$ cat src/rtl/seg7_pkg.sv
`default_nettype none
// +--------------------------------------------------------------------+
// | seg7_pkg : FSM encoding, segment constants and digit table for the  |
// |            signed adder / BCD display block.  Rev 1.0               |
// +--------------------------------------------------------------------+
package seg7_pkg;

  typedef enum logic [1:0] {
    ST_IDLE = 2'd0,
    ST_CONV = 2'd1,
    ST_UPD  = 2'd2
  } state_t;

  localparam logic [6:0] SEG_DASH  = 7'b0000001;
  localparam logic [6:0] SEG_BLANK = 7'b0000000;

  // Segment order {A,B,C,D,E,F,G}; codes 10..15 are dark.
  localparam logic [15:0][6:0] SEG_TABLE = {
    SEG_BLANK, SEG_BLANK, SEG_BLANK, SEG_BLANK, SEG_BLANK, SEG_BLANK,
    7'b1111011, 7'b1111111, 7'b1110000, 7'b1011111, 7'b1011011,
    7'b0110011, 7'b1111001, 7'b1101101, 7'b0110000, 7'b1111110
  };

  function automatic int pow10(input int n);
    int r;
    r = 1;
    for (int i = 0; i < n; i++) r = r * 10;
    return r;
  endfunction

endpackage
`default_nettype wire

$ cat src/rtl/seg7_decode.sv
`default_nettype none
// +--------------------------------------------------------------------+
// | seg7_decode : 4-bit digit to active-high 7-segment pattern.         |
// | Rev 1.0                                                             |
// +--------------------------------------------------------------------+
module seg7_decode
  import seg7_pkg::*;
(
  input  logic [3:0] digit,
  output logic [6:0] seg
);

  assign seg = SEG_TABLE[digit];

endmodule
`default_nettype wire

$ cat src/rtl/signed_adder_bcd_scan.sv
`default_nettype none
// +--------------------------------------------------------------------+
// | signed_adder_bcd_scan : signed add, double-dabble BCD conversion    |
// |                         and multiplexed 7-segment scan.  Rev 1.0    |
// +--------------------------------------------------------------------+
module signed_adder_bcd_scan
  import seg7_pkg::*;
#(
  parameter int WIDTH       = 8,
  parameter int DIGITS      = 3,
  parameter int REFRESH_DIV = 50000,
  parameter int BLANK_LZ    = 1
) (
  input  logic              clk,
  input  logic              rst,
  input  logic [WIDTH-1:0]  a,
  input  logic [WIDTH-1:0]  b,
  input  logic              start,
  output logic              busy,
  output logic              done,
  output logic [WIDTH:0]    sum,
  output logic              neg,
  output logic              ovf,
  output logic [DIGITS-1:0] an,
  output logic [6:0]        seg,
  output logic              dp
);

  localparam int          c_sum_w = WIDTH + 1;
  localparam int          c_bcd_w = 4 * DIGITS;
  localparam int          c_cnt_w = $clog2(WIDTH + 2);
  localparam int          c_idx_w = (DIGITS > 1) ? $clog2(DIGITS) : 1;
  localparam int          c_ref_w = (REFRESH_DIV > 1) ? $clog2(REFRESH_DIV) : 1;
  localparam logic [31:0] c_limit = 32'(pow10(DIGITS));

  state_t               r_state;
  logic [c_sum_w-1:0]   r_s;
  logic [c_sum_w-1:0]   r_mag;
  logic [c_bcd_w-1:0]   r_bcd;
  logic [c_cnt_w-1:0]   r_cnt;
  logic                 r_ovf_acc;
  logic [c_bcd_w-1:0]   r_disp;
  logic [c_ref_w-1:0]   r_ref;
  logic [c_idx_w-1:0]   r_idx;

  logic [c_sum_w-1:0]   w_sum;
  logic [c_sum_w-1:0]   w_mag;
  logic [c_bcd_w-1:0]   w_adj;
  logic [c_bcd_w-1:0]   w_bcd_nx;
  logic [c_sum_w-1:0]   w_mag_nx;
  logic                 w_carry;
  logic [c_idx_w-1:0]   w_hi;
  logic [3:0]           w_digit;
  logic [6:0]           w_dec;
  logic [6:0]           w_seg;
  logic                 w_dp;
  logic [DIGITS-1:0]    w_an;

  // Sign-extended add cannot overflow; -2^WIDTH negates to itself as unsigned.
  assign w_sum = {a[WIDTH-1], a} + {b[WIDTH-1], b};
  assign w_mag = w_sum[WIDTH] ? -w_sum : w_sum;

  always_comb begin
    w_adj = r_bcd;
    for (int i = 0; i < DIGITS; i++) begin
      if (r_bcd[4*i +: 4] >= 4'd5) w_adj[4*i +: 4] = r_bcd[4*i +: 4] + 4'd3;
    end
    {w_carry, w_bcd_nx, w_mag_nx} = {w_adj, r_mag, 1'b0};
  end

  // The final dabble step loads the display directly, so done and the new
  // result appear together in the UPD cycle.
  always_ff @(posedge clk or posedge rst) begin
    if (rst) begin
      r_state   <= ST_IDLE;
      r_s       <= '0;
      r_mag     <= '0;
      r_bcd     <= '0;
      r_cnt     <= '0;
      r_ovf_acc <= 1'b0;
      r_disp    <= '0;
      busy      <= 1'b0;
      done      <= 1'b0;
      sum       <= '0;
      neg       <= 1'b0;
      ovf       <= 1'b0;
    end else begin
      done <= 1'b0;
      case (r_state)
        ST_IDLE: begin
          if (start) begin
            r_s       <= w_sum;
            r_mag     <= w_mag;
            r_bcd     <= '0;
            r_cnt     <= c_cnt_w'(c_sum_w);
            r_ovf_acc <= (32'(w_mag) >= c_limit);
            busy      <= 1'b1;
            r_state   <= ST_CONV;
          end
        end
        ST_CONV: begin
          r_bcd <= w_bcd_nx;
          r_mag <= w_mag_nx;
          r_cnt <= r_cnt - c_cnt_w'(1);
          if (r_cnt == c_cnt_w'(1)) begin
            r_disp  <= w_bcd_nx;
            sum     <= r_s;
            neg     <= r_s[WIDTH];
            ovf     <= r_ovf_acc | w_carry;
            done    <= 1'b1;
            busy    <= 1'b0;
            r_state <= ST_UPD;
          end else begin
            r_ovf_acc <= r_ovf_acc | w_carry;
          end
        end
        ST_UPD:  r_state <= ST_IDLE;
        default: r_state <= ST_IDLE;
      endcase
    end
  end

  always_comb begin
    w_hi    = '0;
    w_digit = '0;
    for (int i = 1; i < DIGITS; i++) begin
      if (r_disp[4*i +: 4] != 4'd0) w_hi = c_idx_w'(i);
    end
    for (int i = 0; i < DIGITS; i++) begin
      if (r_idx == c_idx_w'(i)) w_digit = r_disp[4*i +: 4];
    end
  end

  seg7_decode u_dec (
    .digit (w_digit),
    .seg   (w_dec)
  );

  always_comb begin
    w_an  = DIGITS'(1) << r_idx;
    w_seg = w_dec;
    if (ovf) begin
      w_seg = SEG_DASH;
    end else if ((BLANK_LZ != 0) && (r_idx > w_hi) && (r_idx != '0)) begin
      w_seg = SEG_BLANK;
    end
    w_dp = neg & (r_idx == '0) & ~ovf;
  end

  // an/seg/dp share one register stage so digit switches are glitch-free.
  always_ff @(posedge clk or posedge rst) begin
    if (rst) begin
      r_ref <= '0;
      r_idx <= '0;
      an    <= DIGITS'(1);
      seg   <= SEG_TABLE[0];
      dp    <= 1'b0;
    end else begin
      if (r_ref == c_ref_w'(REFRESH_DIV - 1)) begin
        r_ref <= '0;
        r_idx <= (r_idx == c_idx_w'(DIGITS - 1)) ? '0 : r_idx + c_idx_w'(1);
      end else begin
        r_ref <= r_ref + c_ref_w'(1);
      end
      an  <= w_an;
      seg <= w_seg;
      dp  <= w_dp;
    end
  end

endmodule
`default_nettype wire

$ cat config.mk
export PLATFORM = ihp-sg13g2
export DESIGN_NAME = signed_adder_bcd_scan
export DESIGN_NICKNAME = d
export VERILOG_FILES = /design/src/rtl/seg7_pkg.sv /design/src/rtl/seg7_decode.sv /design/src/rtl/signed_adder_bcd_scan.sv
export SDC_FILE = /design/constraint.sdc
export NUM_CORES = 1
export LEC_CHECK = 0
export BUFFER_PORTS_ARGS = -buffer_cell sg13g2_buf_2
export CAP_MARGIN = 40
export CORE_MARGIN = 20
export CORE_UTILIZATION = 43
export CTS_CLUSTER_DIAMETER = 30
export DETAILED_ROUTE_END_ITERATION = 10
export GPL_TIMING_DRIVEN = 0
export HOLD_SLACK_MARGIN = 0.05
export PLACE_DENSITY_LB_ADDON = 0.05
export SLEW_MARGIN = 20
export SYNTH_ARGS = -nofsm -noshare
export SYNTH_HDL_FRONTEND = slang
export SYNTH_HIERARCHICAL = 1
export SYNTH_SLANG_ARGS = --single-unit
export TNS_END_PERCENT = 50
$ cat constraint.sdc
create_clock -name clk -period 2.1 [get_ports clk]
set_input_delay 0.21 -clock clk [delete_from_list [all_inputs] [get_ports clk]]
set_output_delay 0.21 -clock clk [all_outputs]
set_load 0.02 [all_outputs]
$ cat ihp-sg13g2_excerpts/config.mk
# From ihp-sg13g2/config.mk (excerpt)
# The design's config.mk overrides what is set with ?=.
export DONT_USE_CELLS += \
sg13g2_lgcp_1 \
sg13g2_sighold \
sg13g2_slgcp_1 \
sg13g2_dfrbp_2
export MIN_ROUTING_LAYER    ?= Metal2
export MAX_ROUTING_LAYER    ?= Metal5
$ cat ihp-sg13g2_excerpts/tech.lef
# From ihp-sg13g2/lef/sg13g2_tech.lef (excerpt)
LAYER Metal2
  TYPE ROUTING ;
  DIRECTION VERTICAL ;
  PITCH 0.48 ;
  WIDTH 0.20 ;
END Metal2
LAYER Metal3
  TYPE ROUTING ;
  DIRECTION HORIZONTAL ;
  PITCH 0.42 ;
  WIDTH 0.20 ;
END Metal3
LAYER Metal4
  TYPE ROUTING ;
  DIRECTION VERTICAL ;
  PITCH 0.48 ;
  WIDTH 0.20 ;
END Metal4
LAYER Metal5
  TYPE ROUTING ;
  DIRECTION HORIZONTAL ;
  PITCH 0.42 ;
  WIDTH 0.20 ;
END Metal5
# From ihp-sg13g2/lef/sg13g2_stdcell.lef (excerpt)
SITE CoreSite
  CLASS CORE ;
  SIZE 0.48 BY 3.78 ;
END CoreSite
$ cat ihp-sg13g2_excerpts/setRC.tcl
# From ihp-sg13g2/setRC.tcl (excerpt)
# Resistance in kohm and capacitance in pF, per um of wire. Final timing uses extracted values instead.
set_layer_rc -layer Metal2 -resistance 2.53519E-03 -capacitance 1.69121E-04
set_layer_rc -layer Metal3 -resistance 1.54329E-03 -capacitance 1.82832E-04
set_layer_rc -layer Metal4 -resistance 6.31424E-04 -capacitance 1.66454E-04
set_layer_rc -layer Metal5 -resistance 6.84051E-04 -capacitance 8.57431E-05
set_wire_rc -signal -resistance 2.07259E-03 -capacitance 1.73072E-04
set_wire_rc -clock -resistance 2.48603E-03 -capacitance 1.44812E-04
$ cat ihp-sg13g2_excerpts/cells.lib
/* Parts of the Liberty data used for synthesis and timing (excerpt, values as in the source). It
   holds, for a selection of cell families, the type with the most total area after synthesis of run
   1. Some cells of the worst setup path after synthesis of run 1 are included. Some of that path's
   arcs have their delay table, with only the index points near the path's slews and loads. Where
   several tables fit an arc's edges, the slowest sets its delay; tables that set no delay on this
   path are left out. Other cells, attributes and tables are omitted. */
/* ihp-sg13g2/lib/sg13g2_stdcell_typ_1p20V_25C.lib */
library (sg13g2_stdcell_typ_1p20V_25C) {
  delay_model : table_lookup;
  capacitive_load_unit (1,pf);
  leakage_power_unit : "1pW";
  time_unit : "1ns";
  voltage_unit : "1V";
  input_threshold_pct_fall : 50;
  input_threshold_pct_rise : 50;
  nom_temperature : 25;
  nom_voltage : 1.2;
  output_threshold_pct_fall : 50;
  output_threshold_pct_rise : 50;
  slew_lower_threshold_pct_fall : 20;
  slew_lower_threshold_pct_rise : 20;
  slew_upper_threshold_pct_fall : 80;
  slew_upper_threshold_pct_rise : 80;
  operating_conditions (sg13g2_stdcell_typ_1p20V_25C) {
    process : 1;
    temperature : 25;
    voltage : 1.2;
  }
  lu_table_template (TIMING_DELAY_7x7ds1) {
    variable_1 : input_net_transition;
    variable_2 : total_output_net_capacitance;
  }
  cell (sg13g2_and2_1) {
    area : 9.072;
    pin (X) {
      direction : "output";
      function : "(A*B)";
      timing () {
        related_pin : "B";
        timing_sense : positive_unate;
        timing_type : combinational;
        cell_rise (TIMING_DELAY_7x7ds1) {
          index_1 ("0.0966, 0.174");
          index_2 ("0.001, 0.0234");
          values ( \
            "0.101782, 0.171414", \
            "0.12286, 0.19369" \
          );
        }
      }
    }
    pin (A) {
      direction : "input";
      capacitance : 0.00254256;
    }
    pin (B) {
      direction : "input";
      capacitance : 0.00253612;
    }
  }
  cell (sg13g2_buf_2) {
    area : 9.072;
    pin (X) {
      direction : "output";
      function : "A";
      timing () {
        related_pin : "A";
        timing_sense : positive_unate;
        timing_type : combinational;
        cell_rise (TIMING_DELAY_7x7ds1) {
          index_1 ("0.0186, 0.0966");
          index_2 ("0.001, 0.0468, 0.078");
          values ( \
            "0.0560683, 0.126202, 0.169967", \
            "0.0935084, 0.164723, 0.20844" \
          );
        }
      }
    }
    pin (A) {
      direction : "input";
      capacitance : 0.00261926;
    }
  }
  cell (sg13g2_dfrbpq_1) {
    area : 48.9888;
    cell_leakage_power : 510.516;
    pin (Q) {
      direction : "output";
      function : "IQ";
      timing () {
        related_pin : "CLK";
        timing_sense : non_unate;
        timing_type : rising_edge;
        cell_rise (TIMING_DELAY_7x7ds1) {
          index_1 ("0.0186, 0.0966");
          index_2 ("0.001, 0.0234");
          values ( \
            "0.156312, 0.221556", \
            "0.193883, 0.259702" \
          );
        }
      }
    }
    pin (CLK) {
      direction : "input";
      capacitance : 0.00276968;
    }
    pin (D) {
      direction : "input";
      capacitance : 0.00141962;
    }
    pin (RESET_B) {
      direction : "input";
      capacitance : 0.00508666;
    }
    ff (IQ,IQN) {
      clear : "RESET_B'";
      clocked_on : "CLK";
      next_state : "D";
    }
  }
  cell (sg13g2_mux2_1) {
    area : 18.144;
    cell_leakage_power : 246.339;
    pin (X) {
      direction : "output";
      function : "(!S*A0)+(S*A1)";
    }
    pin (A0) {
      direction : "input";
      capacitance : 0.00278055;
    }
    pin (A1) {
      direction : "input";
      capacitance : 0.00288461;
    }
    pin (S) {
      direction : "input";
      capacitance : 0.00505031;
    }
  }
  cell (sg13g2_nand2_1) {
    area : 7.2576;
    cell_leakage_power : 81.2456;
    pin (Y) {
      direction : "output";
      function : "!(A*B)";
    }
    pin (A) {
      direction : "input";
      capacitance : 0.00288593;
    }
    pin (B) {
      direction : "input";
      capacitance : 0.00297812;
    }
  }
  cell (sg13g2_nand3_1) {
    area : 9.072;
    pin (Y) {
      direction : "output";
      function : "!(A*B*C)";
      timing () {
        related_pin : "C";
        timing_sense : negative_unate;
        timing_type : combinational;
        cell_fall (TIMING_DELAY_7x7ds1) {
          index_1 ("0.0186, 0.0966");
          index_2 ("0.001, 0.0234");
          values ( \
            "0.0571511, 0.192513", \
            "0.0828929, 0.223763" \
          );
        }
      }
    }
    pin (A) {
      direction : "input";
      capacitance : 0.00287977;
    }
    pin (B) {
      direction : "input";
      capacitance : 0.00300949;
    }
    pin (C) {
      direction : "input";
      capacitance : 0.00297917;
    }
  }
  cell (sg13g2_nand4_1) {
    area : 10.8864;
    pin (Y) {
      direction : "output";
      function : "!(A*B*C*D)";
      timing () {
        related_pin : "B";
        timing_sense : negative_unate;
        timing_type : combinational;
        cell_fall (TIMING_DELAY_7x7ds1) {
          index_1 ("0.0186, 0.0966, 0.174");
          index_2 ("0.001, 0.0234");
          values ( \
            "0.0712232, 0.249198", \
            "0.0971045, 0.281225", \
            "0.115536, 0.311595" \
          );
        }
      }
    }
    pin (A) {
      direction : "input";
      capacitance : 0.00287103;
    }
    pin (B) {
      direction : "input";
      capacitance : 0.00301034;
    }
    pin (C) {
      direction : "input";
      capacitance : 0.00302907;
    }
    pin (D) {
      direction : "input";
      capacitance : 0.00299934;
    }
  }
  cell (sg13g2_nor2_2) {
    area : 10.8864;
    pin (Y) {
      direction : "output";
      function : "!(A+B)";
      timing () {
        related_pin : "B";
        timing_sense : negative_unate;
        timing_type : combinational;
        cell_rise (TIMING_DELAY_7x7ds1) {
          index_1 ("0.0966, 0.174");
          index_2 ("0.001, 0.0234, 0.039");
          values ( \
            "0.0515849, 0.133242, 0.179925", \
            "0.062146, 0.161613, 0.212425" \
          );
        }
      }
    }
    pin (A) {
      direction : "input";
      capacitance : 0.00580332;
    }
    pin (B) {
      direction : "input";
      capacitance : 0.00560432;
    }
  }
  cell (sg13g2_o21ai_1) {
    area : 9.072;
    cell_leakage_power : 126.64;
    pin (Y) {
      direction : "output";
      function : "!((A1+A2)*B1)";
    }
    pin (A1) {
      direction : "input";
      capacitance : 0.00337155;
    }
    pin (A2) {
      direction : "input";
      capacitance : 0.0033406;
    }
    pin (B1) {
      direction : "input";
      capacitance : 0.00320963;
    }
  }
  cell (sg13g2_xnor2_1) {
    area : 14.5152;
    cell_leakage_power : 194.767;
    pin (Y) {
      direction : "output";
      function : "!(A^B)";
      timing () {
        related_pin : "B";
        timing_sense : positive_unate;
        timing_type : combinational;
        when : "A";
        cell_fall (TIMING_DELAY_7x7ds1) {
          index_1 ("0.0186, 0.0966");
          index_2 ("0.001, 0.0234");
          values ( \
            "0.0719399, 0.16319", \
            "0.103958, 0.197621" \
          );
        }
      }
    }
    pin (A) {
      direction : "input";
      capacitance : 0.00562179;
    }
    pin (B) {
      direction : "input";
      capacitance : 0.00508831;
    }
  }
}
==> After elaboration in Yosys (flattened, before gate mapping) <==
Memories as Yosys holds them, arrays and structs flattened.
Cells that the tools add are included.
{ "op_classes": {"add_sub_neg": 8, "magnitude_cmp": 5, "eq_ne": 8, "shift": 1, "muxes": 31, "n_bitwise": 4, "n_reduce_logical": 13} }
{ "op_table": {"columns": ["operator", "count"], "rows": [
  ["4-bit two-way mux", 7],
  ["12-bit one-hot mux with 2 select lines", 1],
  ["7-bit two-way mux", 3],
  ["9-bit two-way mux", 2],
  ["9-bit one-hot mux with 2 select lines", 1],
  ["16-bit by 1-bit adder with 16-bit output (second input constant)", 1],
  ["16-bit equality test (second input constant)", 1],
  ["16-bit two-way mux", 1],
  ["4-bit by 2-bit adder with 4-bit output (second input constant)", 3],
  ["4-bit by 3-bit >= comparator with 1-bit output (second input constant)", 3],
  ["12-bit two-way mux", 1],
  ["8-bit by 8-bit adder with 9-bit output", 1],
  ["9-bit negator", 1],
  ["2-bit two-way mux", 4],
  ["4-bit one-hot mux with 2 select lines", 1],
  ["2-bit AND reduction", 4],
  ["4-bit nonzero test", 2],
  ["1-bit two-way mux", 7],
  ["2-bit != test (second input constant)", 3],
  ["3-bit AND reduction", 2],
  ["4-bit by 5-bit less-than comparator with 1-bit output (second input constant)", 1],
  ["2-bit by 1-bit equality test with 1-bit output (second input constant)", 2],
  ["4-bit by 1-bit equality test with 1-bit output (second input constant)", 1],
  ["2-bit zero test", 2],
  ["12 further kinds", 15]
]} }
{ "totals": {"ff_bits": 91, "mem_bits_ro": 112, "in_bits": 19, "output_inout_bits": 24, "elab_cells": 88, "n_memories": 1} }
{ "memory_table": {"columns": ["memory", "words", "width", "rd", "rd_clocked_by_memory_dff", "wr", "line_no", "text"], "rows": [
  ["(name not given)", 16, 7, 1, 0, 0, "seg7_decode.sv:13", "assign seg = SEG_TABLE[digit];"]
]} }

==> Longest topological paths before layout <==
Gate-level depths: netlist of run 1.
{ "logic_depth": {"word_depth": 8, "ltp_mapped": 11, "ltp_nobuf": 9} }

==> By module <==
The synthesis of run 1 kept the hierarchy.
{ "by_module_without_submodules": {"columns": ["mod", "n_inst", "cells_each", "area_each_um2", "seq_area_each_um2"], "rows": [
  ["signed_adder_bcd_scan", 1, 487, 8298.4, 4409.0],
  ["seg7_decode", 1, 23, 203.1, 0.0]
]} }

==> Least setup slack after synthesis of run 1 <==
OpenSTA, ideal clock, no wires.
{ "synth_path": {"path_kind": "reg-to-reg", "from": "reg r_ref[0]", "to": "reg r_ref[15]", "setup_time_ns": 0.122, "t_arrival_ns": 1.344, "t_required_ns": 1.978, "path_slack_ns": 0.634, "path_stages_with_launch": 11, "path_buffers": 1, "synth_period_minus_slack_ns": 1.466, "path_cell_list": "dfrbpq_1 > nand4_1 > nor2_1 > and2_1 > buf_2 > and4_1 > nand3_1 > nor2_2 > nand3_1 > xnor2_1 > nor2_1"} }
{ "synth_via": {"elab_chain_cells": 2, "elab_cells_between_ends": 3, "classes_between": "1 x add/sub; 1 x eq/ne; 1 x mux"} }
{ "synth_rtl": {"columns": ["element", "line_no", "text"], "rows": [
  ["start, declared", "signed_adder_bcd_scan.sv:43", "logic [c_ref_w-1:0] r_ref;"],
  ["start signal, assigned", "signed_adder_bcd_scan.sv:163", "r_ref <= r_ref + c_ref_w'(1);"],
  ["16-bit by 1-bit adder with 16-bit output or 16-bit equality test (tied branches)", "signed_adder_bcd_scan.sv:163, signed_adder_bcd_scan.sv:159", null],
  ["16-bit two-way mux *", "signed_adder_bcd_scan.sv:159", "if (r_ref == c_ref_w'(REFRESH_DIV - 1)) begin"]
]} }
Mark *: on every way between the ends. The rest lies on a longest branch, timed or not.
A chain may end at the register's enable or synchronous reset.

==> Worst setup path after layout of run 1 <==
{ "layout_path": {"from": "in b[0]", "to": "reg r_mag[6]"} }
{ "layout_via": {"elab_chain_cells": 5} }
{ "layout_rtl": {"columns": ["element", "line_no", "text"], "rows": [
  ["start, declared", "signed_adder_bcd_scan.sv:17", "input logic [WIDTH-1:0] b,"],
  ["8-bit by 8-bit adder with 9-bit output *", "signed_adder_bcd_scan.sv:60", "assign w_sum = {a[WIDTH-1], a} + {b[WIDTH-1], b};"],
  ["9-bit negator", "signed_adder_bcd_scan.sv:61", "assign w_mag = w_sum[WIDTH] ? -w_sum : w_sum;"],
  ["9-bit two-way mux *", "signed_adder_bcd_scan.sv:61", null],
  ["9-bit two-way mux *", "signed_adder_bcd_scan.sv:91", "if (start) begin"],
  ["9-bit one-hot mux with 2 select lines *", "signed_adder_bcd_scan.sv:89", "case (r_state)"],
  ["end signal, assigned", "signed_adder_bcd_scan.sv:93", "r_mag <= w_mag;"],
  ["end signal, assigned", "signed_adder_bcd_scan.sv:103", "r_mag <= w_mag_nx;"],
  ["end, declared", "signed_adder_bcd_scan.sv:38", "logic [c_sum_w-1:0] r_mag;"]
]} }
Mark *: on every way between the ends. The rest lies on a longest branch, timed or not. The select of a mux whose other input is x is not followed.

==> The excerpt's cells in the synthesized netlist of run 1 <==
{ "synth_cells_by_type": {"columns": ["lib_cell", "count", "total_area_um2"], "rows": [
  ["dfrbpq_1", 90, 4409.0],
  ["o21ai_1", 66, 598.8],
  ["nand2_1", 60, 435.5],
  ["mux2_1", 22, 399.2],
  ["xnor2_1", 27, 391.9],
  ["nand3_1", 8, 72.6],
  ["nand4_1", 6, 65.3],
  ["and2_1", 7, 63.5],
  ["buf_2", 6, 54.4],
  ["nor2_2", 3, 32.7],
  ["other types (23)", 215, 1978.8],
  ["all cells", 510, 8501.6]
]} }

==> Worst setup path after synthesis of run 1, arc by arc <==
OpenSTA, ideal clock, no wires.
{ "synth_path_start": {"path_kind": "reg-to-reg", "launch_clk_at_ns": 0.0000} }
{ "synth_arcs": {"columns": ["lib_cell", "arc", "edge_in_out", "input_transition_ns", "load_pF", "cell_delay_ns"], "rows": [
  ["dfrbpq_1", "CLK to Q", "rise to rise", 0.0000, 0.0174, 0.1952],
  ["nand4_1", "B to Y", "rise to fall", 0.0803, 0.0110, 0.1730],
  ["nor2_1", "B to Y", "fall to rise", 0.1589, 0.0078, 0.1174],
  ["and2_1", "B to X", "rise to rise", 0.1041, 0.0027, 0.1090],
  ["buf_2", "A to X", "rise to rise", 0.0271, 0.0170, 0.0846],
  ["and4_1", "D to X", "rise to rise", 0.0463, 0.0114, 0.1882],
  ["nand3_1", "C to Y", "rise to fall", 0.0714, 0.0105, 0.1337],
  ["nor2_2", "B to Y", "fall to rise", 0.1153, 0.0114, 0.0941],
  ["nand3_1", "C to Y", "rise to fall", 0.0798, 0.0051, 0.1027],
  ["xnor2_1", "B to Y", "fall to fall", 0.0723, 0.0028, 0.1016],
  ["nor2_1", "B to Y", "fall to rise", 0.0399, 0.0014, 0.0442]
]} }
{ "synth_capture": {"t_arrival_ns": 1.3437, "t_required_ns": 1.9777, "path_slack_ns": 0.6339} }

==> flow_metrics.py, run 1 <==
metrics = {
    "power_and_ir_drop": {
        "power_uw": 6430,
        "swShare_pct": 24.1,
        "switchingPower_uw": 1550,
        "p_int_uw": 4880,
        "clkPwrFrac_pct": 25.9,
        "powerDensity_nw_per_um2": 655,
        "power_frac_comb_pct": 22.9,
        "ir_worst_vdd_uv": 9540,
        "power_frac_seq_pct": 51.2,
        "power_leakage_uw": 0.635,
    },
    "floorplanning": {
        "dieArea_um2": 32600,
        "nWellTaps": 0,
        "die_w_um": 181,
        "num_rows": 36,
        "initial_utilization_pct": 44.6,
        "die_y_um": 181,
        "coreArea_um2": 19100,
        "ios": 43,
    },
    "placement": {
        "place.port_buffers": 36,
        "gp_congestion": 0.506,
        "dp_hpwl_mm": 11.0,
        "placed_cell_area_um2": 9030,
    },
    "global_routing": {
        "grt_pass1_vias": 3773,
        "antenna_found_initial": 0,
        "grt_pass1_wl_mm": 23.6,
        "gr-total-overflow": 0,
        "grtUsageTotal_pct": 6.16,
        "grt_max_degree": 17,
    },
    "routing": {
        "via_count": 3641,
        "drc": 0,
        "totalWireLength_mm": 14.3,
        "drtIter0Drc": 182,
        "post_drt_via_cell_ratio": 6.10,
        "ant_nets": 0,
        "first_pass_iters": 4,
        "avgRoutedWirePerCell_um": 23.9,
    },
    "timing": {
        "report.final.slew_viol_count": 0,
        "setup_viol_count_final": 0,
        "tightest_slew_ns": 0.579,
        "finalCritPeriodShare_pct": 79.6,
        "fin_crit_ns": 1.67,
        "skew_ns": 0.00732,
        "max_freq_mhz": 598,
        "drv_fanout": 1,
        "hold_viol_final": 0,
        "tns_ns": 0,
        "rsz0062_at_grt": "no",
        "timing.max_slew.rel_slack_pct": 76.9,
    },
    "cts": {
        "postCtsResizedCells": 0,
        "cts_hold_buffers": 0,
        "cts_tree": "built",
        "cts.htree.levels": 4,
        "numCtsBuffers": 17,
        "postCtsSetupBuffers": 0,
        "path_clk_slew_ns": 0.03,
        "clk_path_buf_depth": 2,
        "cts.sinks": 90,
        "clock_latency_ns": 0.30,
        "clockRootBuffer": "buf_8",
    },
    "synth": {
        "yosysTopAreaCellShare_pct": 51.9,
        "seq_area_frac_synth_pct": 51.9,
        "synth-seq-cells": 90,
        "synth_top_area_cell": "dfrbpq_1",
        "avgSynthCellArea_um2": 16.7,
        "synthTopCellsByCount": "dfrbpq_1 (90), o21ai_1 (66), nand2_1 (60)",
        "synthCells": 510,
        "synthesis.nets": 529,
        "syn-cell-area_um2": 8500,
        "synth_warnings": 4,
        "synthTopCellsByArea": "dfrbpq_1 (52%), o21ai_1 (7.0%), nand2_1 (5.1%)",
        "yosysMostFrequentCell": "dfrbpq_1",
        "synth-main-ff-cell": "dfrbpq_1",
        "ys_types": 33,
    },
    "final_layout": {
        "num_antenna_cells": 0,
        "stdcell_area_um2": 9810,
        "fin_nets": 612,
        "layout-drive-gt1-share_pct": 11.9,
        "area_growth_pct": 15.4,
    },
    "setup_path": {
        "crit_path_frequent_cell": "o21ai_1",
        "r2r_start": "r_ref[0]",
        "crit_chain": "buf_2 -> nand2_2 -> o21ai_1 -> buf_4 -> buf_1 -> o21ai_1 -> o21ai_1 -> a22oi_1 -> buf_2 -> nor2_2 -> mux2_1 -> o21ai_1 -> nand3b_1",
        "crit_fanout": 8,
        "critPathKind": "in -> reg",
        "rr_worst_depth": 10,
        "slowest_stage": "mux2_1",
        "timing.rr.end": "r_ref[15]",
        "rrSetupSlack_ns": 0.44,
        "worstPathArrival_ns": 1.84,
        "cpPeakStageDelay_ns": 0.21,
        "critPathCaptureType": "flip-flop",
        "start_kind": "input pin",
        "critPathRequiredTime_ns": 2.27,
    },
    "job": {
        "maxCapViolCount": 0,
    },
    "run_status": {
        "violations": "max-fanout violations",
        "status": "finished with violations",
    },
    "min_path": {
        "min_from": "a[0]",
        "min_path_type": "in -> reg",
        "hold_end": "r_s[0]",
        "holdPathStages": 4,
    },
}
-- critical path: cells and delay by family --
family,cells,cell delay [ns]
mux,1,0.21
simple gates,3,0.32
compound gates,5,0.62
buf+inv,4,0.49
-- cells by family after synthesis --
| kind of cell | Yosys count | synth area share, % |
|---|---|---|
| AND/OR/NAND/NOR | 171 | 17.2 |
| AO/OA/AOI/OAI | 115 | 13.5 |
| flip-flops | 90 | 51.9 |
| buffers and inverters | 70 | 5.57 |
| XOR/XNOR | 42 | 7.17 |
| multiplexers | 22 | 4.70 |
-- cell type report --
| cell class | instances | area, um2 |
|---|---|---|
| Fill cell | 1099 | 9260 |
| Sequential cell | 90 | 4410 |
| Multi-Input combinational cell | 350 | 3620 |
| Clock buffer | 17 | 749 |
| Timing Repair Buffer | 64 | 530 |
| Buffer | 37 | 294 |
| Inverter | 33 | 180 |
| Clock inverter | 6 | 32.7 |
-- routing by layer --
| layer | global-route usage (%) | vias to the layer above | routed length [um] |
|---|---|---|---|
| Metal1 | - | 1962 | - |
| Metal4 | 0 | 0 | 302 |
| Metal5 | 0 | - | 0 |
| Metal2 | 15.7 | 1642 | 7610 |
| Metal3 | 9.63 | 37 | 6350 |
-- worst max path at each step --
stage | start | to | slack, ns | cells after the start
after floorplan | rst | an[0] | 0.13 | 1
after global placement | rst | sum[2] | -0.52 | 2
after detailed placement | b[0] | r_mag[6] | 0.11 | 13
after CTS | b[0] | r_mag[6] | 0.40 | 13
after global routing | r_ref[0] | r_ref[15] | 0.19 | 10
final | b[0] | r_mag[6] | 0.43 | 13
-- sequential cells by signal (all words and copies together) (netlist names) --
signal,count
r_cnt,4
done,1
r_mag,9
r_ref,16
r_s,9
r_state,2
seg,7
sum,9
dp,1
busy,1
r_bcd,12
r_disp,12
r_idx,2
ovf,1
r_ovf_acc,1
an,3
-- stage by stage --
step	utilization [%]	hold slack, ns	worst slack, ns	cells
after global placement	46.3	0.270	-0.520	546
after global routing	51.5	0.188	0.195	597
after detailed placement	47.4	0.281	0.106	574
after CTS	51.5	0.159	0.402	597
after floorplan	-	0.260	0.127	510
final	51.5	0.193	0.428	597
-- layout by cell type (no fill, tap or decap), types with 19 or more instances in the layout --
cell type / netlist / routed
buf_1: 29 / 57
o21ai_1: 66 / 66
a22oi_1: 19 / 19
xnor2_1: 27 / 27
dfrbpq_1: 90 / 90
nor2_1: 32 / 32
buf_2: 6 / 42
mux2_1: 22 / 22
nand2_1: 60 / 60
inv_1: 33 / 39
-- power groups by stage --
stage	sequential, uW	combinational, uW	clock (uW)
5_1_grt	3340	1660	1760
2_1_floorplan	3330	997	0
3_3_place_gp	3320	1430	0
6_report	3290	1470	1670
4_1_cts	3300	1490	1700
3_5_place_dp	3320	1490	0
No activity file was read; power rests on OpenSTA's default activity.
==> run 2: changes to the inputs <==
==> constraint.sdc (replaced) <==
create_clock -name clk -period 1.5 [get_ports clk]
set_input_delay 0.15 -clock clk [delete_from_list [all_inputs] [get_ports clk]]
set_output_delay 0.15 -clock clk [all_outputs]
set_load 0.02 [all_outputs]
==> run 2 against run 1 <==
Net effect: the run still ends with max-fanout violations unresolved; non-clock buffer count is 32 higher; first-iteration DRC count decreased by 28%; clock skew about the same; sequential cell count unchanged; global-route usage about the same; routed wire length grew 5.4%; final cell count rose by 5.4%; cell area increased by 3.5%; largest power group unchanged; worst hold slack worse by 0.062 ns.
==> flow_metrics.py, run 2 (same netlist as run 1, synthesis figures left out) <==
metrics = {
    "timing": {
        "hold_viol_final": 0,
        "max_freq_mhz": 701,
        "tightest_slew_ns": 0.317,
        "worst_slack_ns": 0.0740,
        "finalCritPeriodShare_pct": 95.1,
        "skew_ns": 0.00776,
        "report.final.slew_viol_count": 0,
        "fin_crit_ns": 1.43,
        "timing.max_slew.rel_slack_pct": 87.3,
        "drv_fanout": 1,
        "setup_viol_count_final": 0,
        "rsz0062_at_grt": "yes",
    },
    "setup_path": {
        "worstPathArrival_ns": 1.60,
        "critPathLaunch": "a[1]",
        "critPathCaptureType": "flip-flop",
        "critical-path-top-delay-family": "buffers and inverters",
        "start_kind": "input pin",
        "critPathRequiredTime_ns": 1.67,
        "slowest_stage": "mux2_1",
        "crit_chain": "buf_2 -> nor2_2 -> o21ai_1 -> buf_4 -> buf_8 -> o21ai_1 -> buf_2 -> a21oi_2 -> buf_1 -> nor4_2 -> nor2b_2 -> a21oi_2 -> mux2_1 -> nand4_1",
        "rrSetupSlack_ns": 0.08,
        "timing.rr.end": "r_ref[15]",
        "r2r_start": "r_ref[3]",
        "cpPeakStageDelay_ns": 0.18,
        "worstSetupEndpoint": "r_mag[7]",
        "path_buf_inv": 5,
        "path_depth": 14,
        "rr_worst_depth": 9,
        "critPathKind": "in -> reg",
        "crit_fanout": 8,
    },
    "placement": {
        "dp_hpwl_mm": 11.1,
        "place.port_buffers": 36,
        "placedCellCount": 575,
        "gp_congestion": 0.502,
        "pre_cts_ws_ns": -0.442,
    },
    "floorplanning": {
        "ios": 43,
        "die_y_um": 181,
        "dieArea_um2": 32600,
        "die_w_um": 181,
        "num_rows": 36,
        "coreArea_um2": 19100,
        "nWellTaps": 0,
        "initial_utilization_pct": 44.6,
    },
    "run_status": {
        "status": "finished with violations",
        "violations": "max-fanout violations",
    },
    "cts": {
        "cts_hold_buffers": 0,
        "cts.htree.levels": 4,
        "clock_latency_ns": 0.30,
        "numCtsBuffers": 17,
        "clockRootBuffer": "buf_8",
        "path_clk_slew_ns": 0.03,
        "cts_tree": "built",
        "clk_path_buf_depth": 2,
        "cts.sinks": 90,
    },
    "routing": {
        "first_pass_iters": 4,
        "ant_nets": 0,
        "drtIter0Drc": 131,
        "post_drt_via_cell_ratio": 6.01,
        "avgRoutedWirePerCell_um": 23.9,
        "totalWireLength_mm": 15.0,
        "via_count": 3778,
        "drc": 0,
    },
    "global_routing": {
        "gr-total-overflow": 0,
        "grt_pass1_vias": 3771,
        "antenna_found_initial": 0,
        "grt_max_degree": 17,
        "grt_pass1_wl_mm": 23.6,
        "grtUsageTotal_pct": 6.21,
    },
    "final_layout": {
        "largest_reg_flops": 16,
        "fin_nets": 644,
        "layout-drive-gt1-share_pct": 14.9,
        "area_growth_pct": 19.4,
        "layout.cells.most_common": "dfrbpq_1",
        "layout.cells.non_filler": 629,
        "reg_top3": "r_ref (16), r_bcd (12), r_disp (12)",
        "regMostFlops": "r_ref",
        "num_antenna_cells": 0,
        "mostFrequentLayoutCells": "dfrbpq_1 (87), buf_1 (78), o21ai_1 (66), nand2_1 (59), buf_2 (48)",
    },
    "job": {
        "maxCapViolCount": 0,
    },
    "power_and_ir_drop": {
        "power_leakage_uw": 0.614,
        "powerDensity_nw_per_um2": 898,
        "ir_worst_vdd_uv": 10400,
        "power_uw": 9120,
    },
    "min_path": {
        "min_path_type": "in -> reg",
    },
}
## run 2: cell types whose count changed in the layout (fill, tap and decap cells not counted), moves of 2 or more
cell	change
nor2b_1	-2
nor2b_2	+2
buf_2	+6
buf_4	+3
dfrbpq_1	-3
buf_8	+2
buf_1	+21
dfrbpq_2	+3
## run 2: cell type report
cell class | instances | area [um2]
multi-input combinational | 350 | 3660
fill | 1094 | 8920
inverter | 33 | 181
clock buffer | 17 | 749
buffer | 36 | 292
sequential | 90 | 4410
timing repair buffer | 97 | 829
clock inverter | 6 | 32.7
## run 2: what timing repair did
| action | in CTS | in global routing |
|---|---|---|
| hold endpoints to repair | 0 | 0 |
| pin swaps | 4 | 20 |
| endpoints found under the setup margin | 25 | 37 |
| gates resized for setup | 6 | 17 |
| setup buffers | 6 | 26 |
## run 2: worst min-delay path by stage
stage | startpoint | end | slack (ns) | cells after the start
5_1_grt | a[0] | r_mag[0] | 0.14 | 4
4_1_cts | a[0] | r_s[0] | 0.12 | 4
6_report | a[0] | r_s[0] | 0.13 | 4
2_1_floorplan | r_disp[1] | r_disp[1] | 0.26 | 2
3_3_place_gp | r_ref[3] | r_ref[3] | 0.27 | 1
3_5_place_dp | sum[0] | sum[0] | 0.28 | 2
## run 2: tightest hold or removal path: cells and delay by family
kind                   cells  cell delay (ns)
buffers and inverters      1             0.08
XOR/XNOR                   1             0.07
AO/OA/AOI/OAI              1             0.04
AND/OR/NAND/NOR            1             0.05
## run 2: power by group
part	internal (uW)	total (uW)	switching, uW
Clock	1610	2330	722
Combinational	967	2180	1210
Sequential	4340	4610	276
## run 2: through the flow
| stage | area, um2 | util (%) | setup TNS [ns] | hold WS [ns] |
|---|---|---|---|---|
| 2_1_floorplan | 8500 | - | 0 | 0.260 |
| 3_3_place_gp | 8830 | 46.3 | -3.05 | 0.270 |
| 3_5_place_dp | 9040 | 47.4 | -4.75 | 0.280 |
| 4_1_cts | 9880 | 51.8 | -0.0261 | 0.121 |
| 5_1_grt | 10200 | 53.2 | -0.170 | 0.143 |
| 6_report | 10200 | 53.2 | 0 | 0.131 |
## run 2: routing by layer
layer / part of all wire (%) / wire length [um] / up-vias / global-route usage (%)
Metal4: 1.9 / 290 / 0 / 0
Metal3: 43 / 6440 / 71 / 9.55
Metal5: 0 / 0 / - / 0
Metal1: - / - / 2025 / -
Metal2: 55 / 8320 / 1682 / 16.0
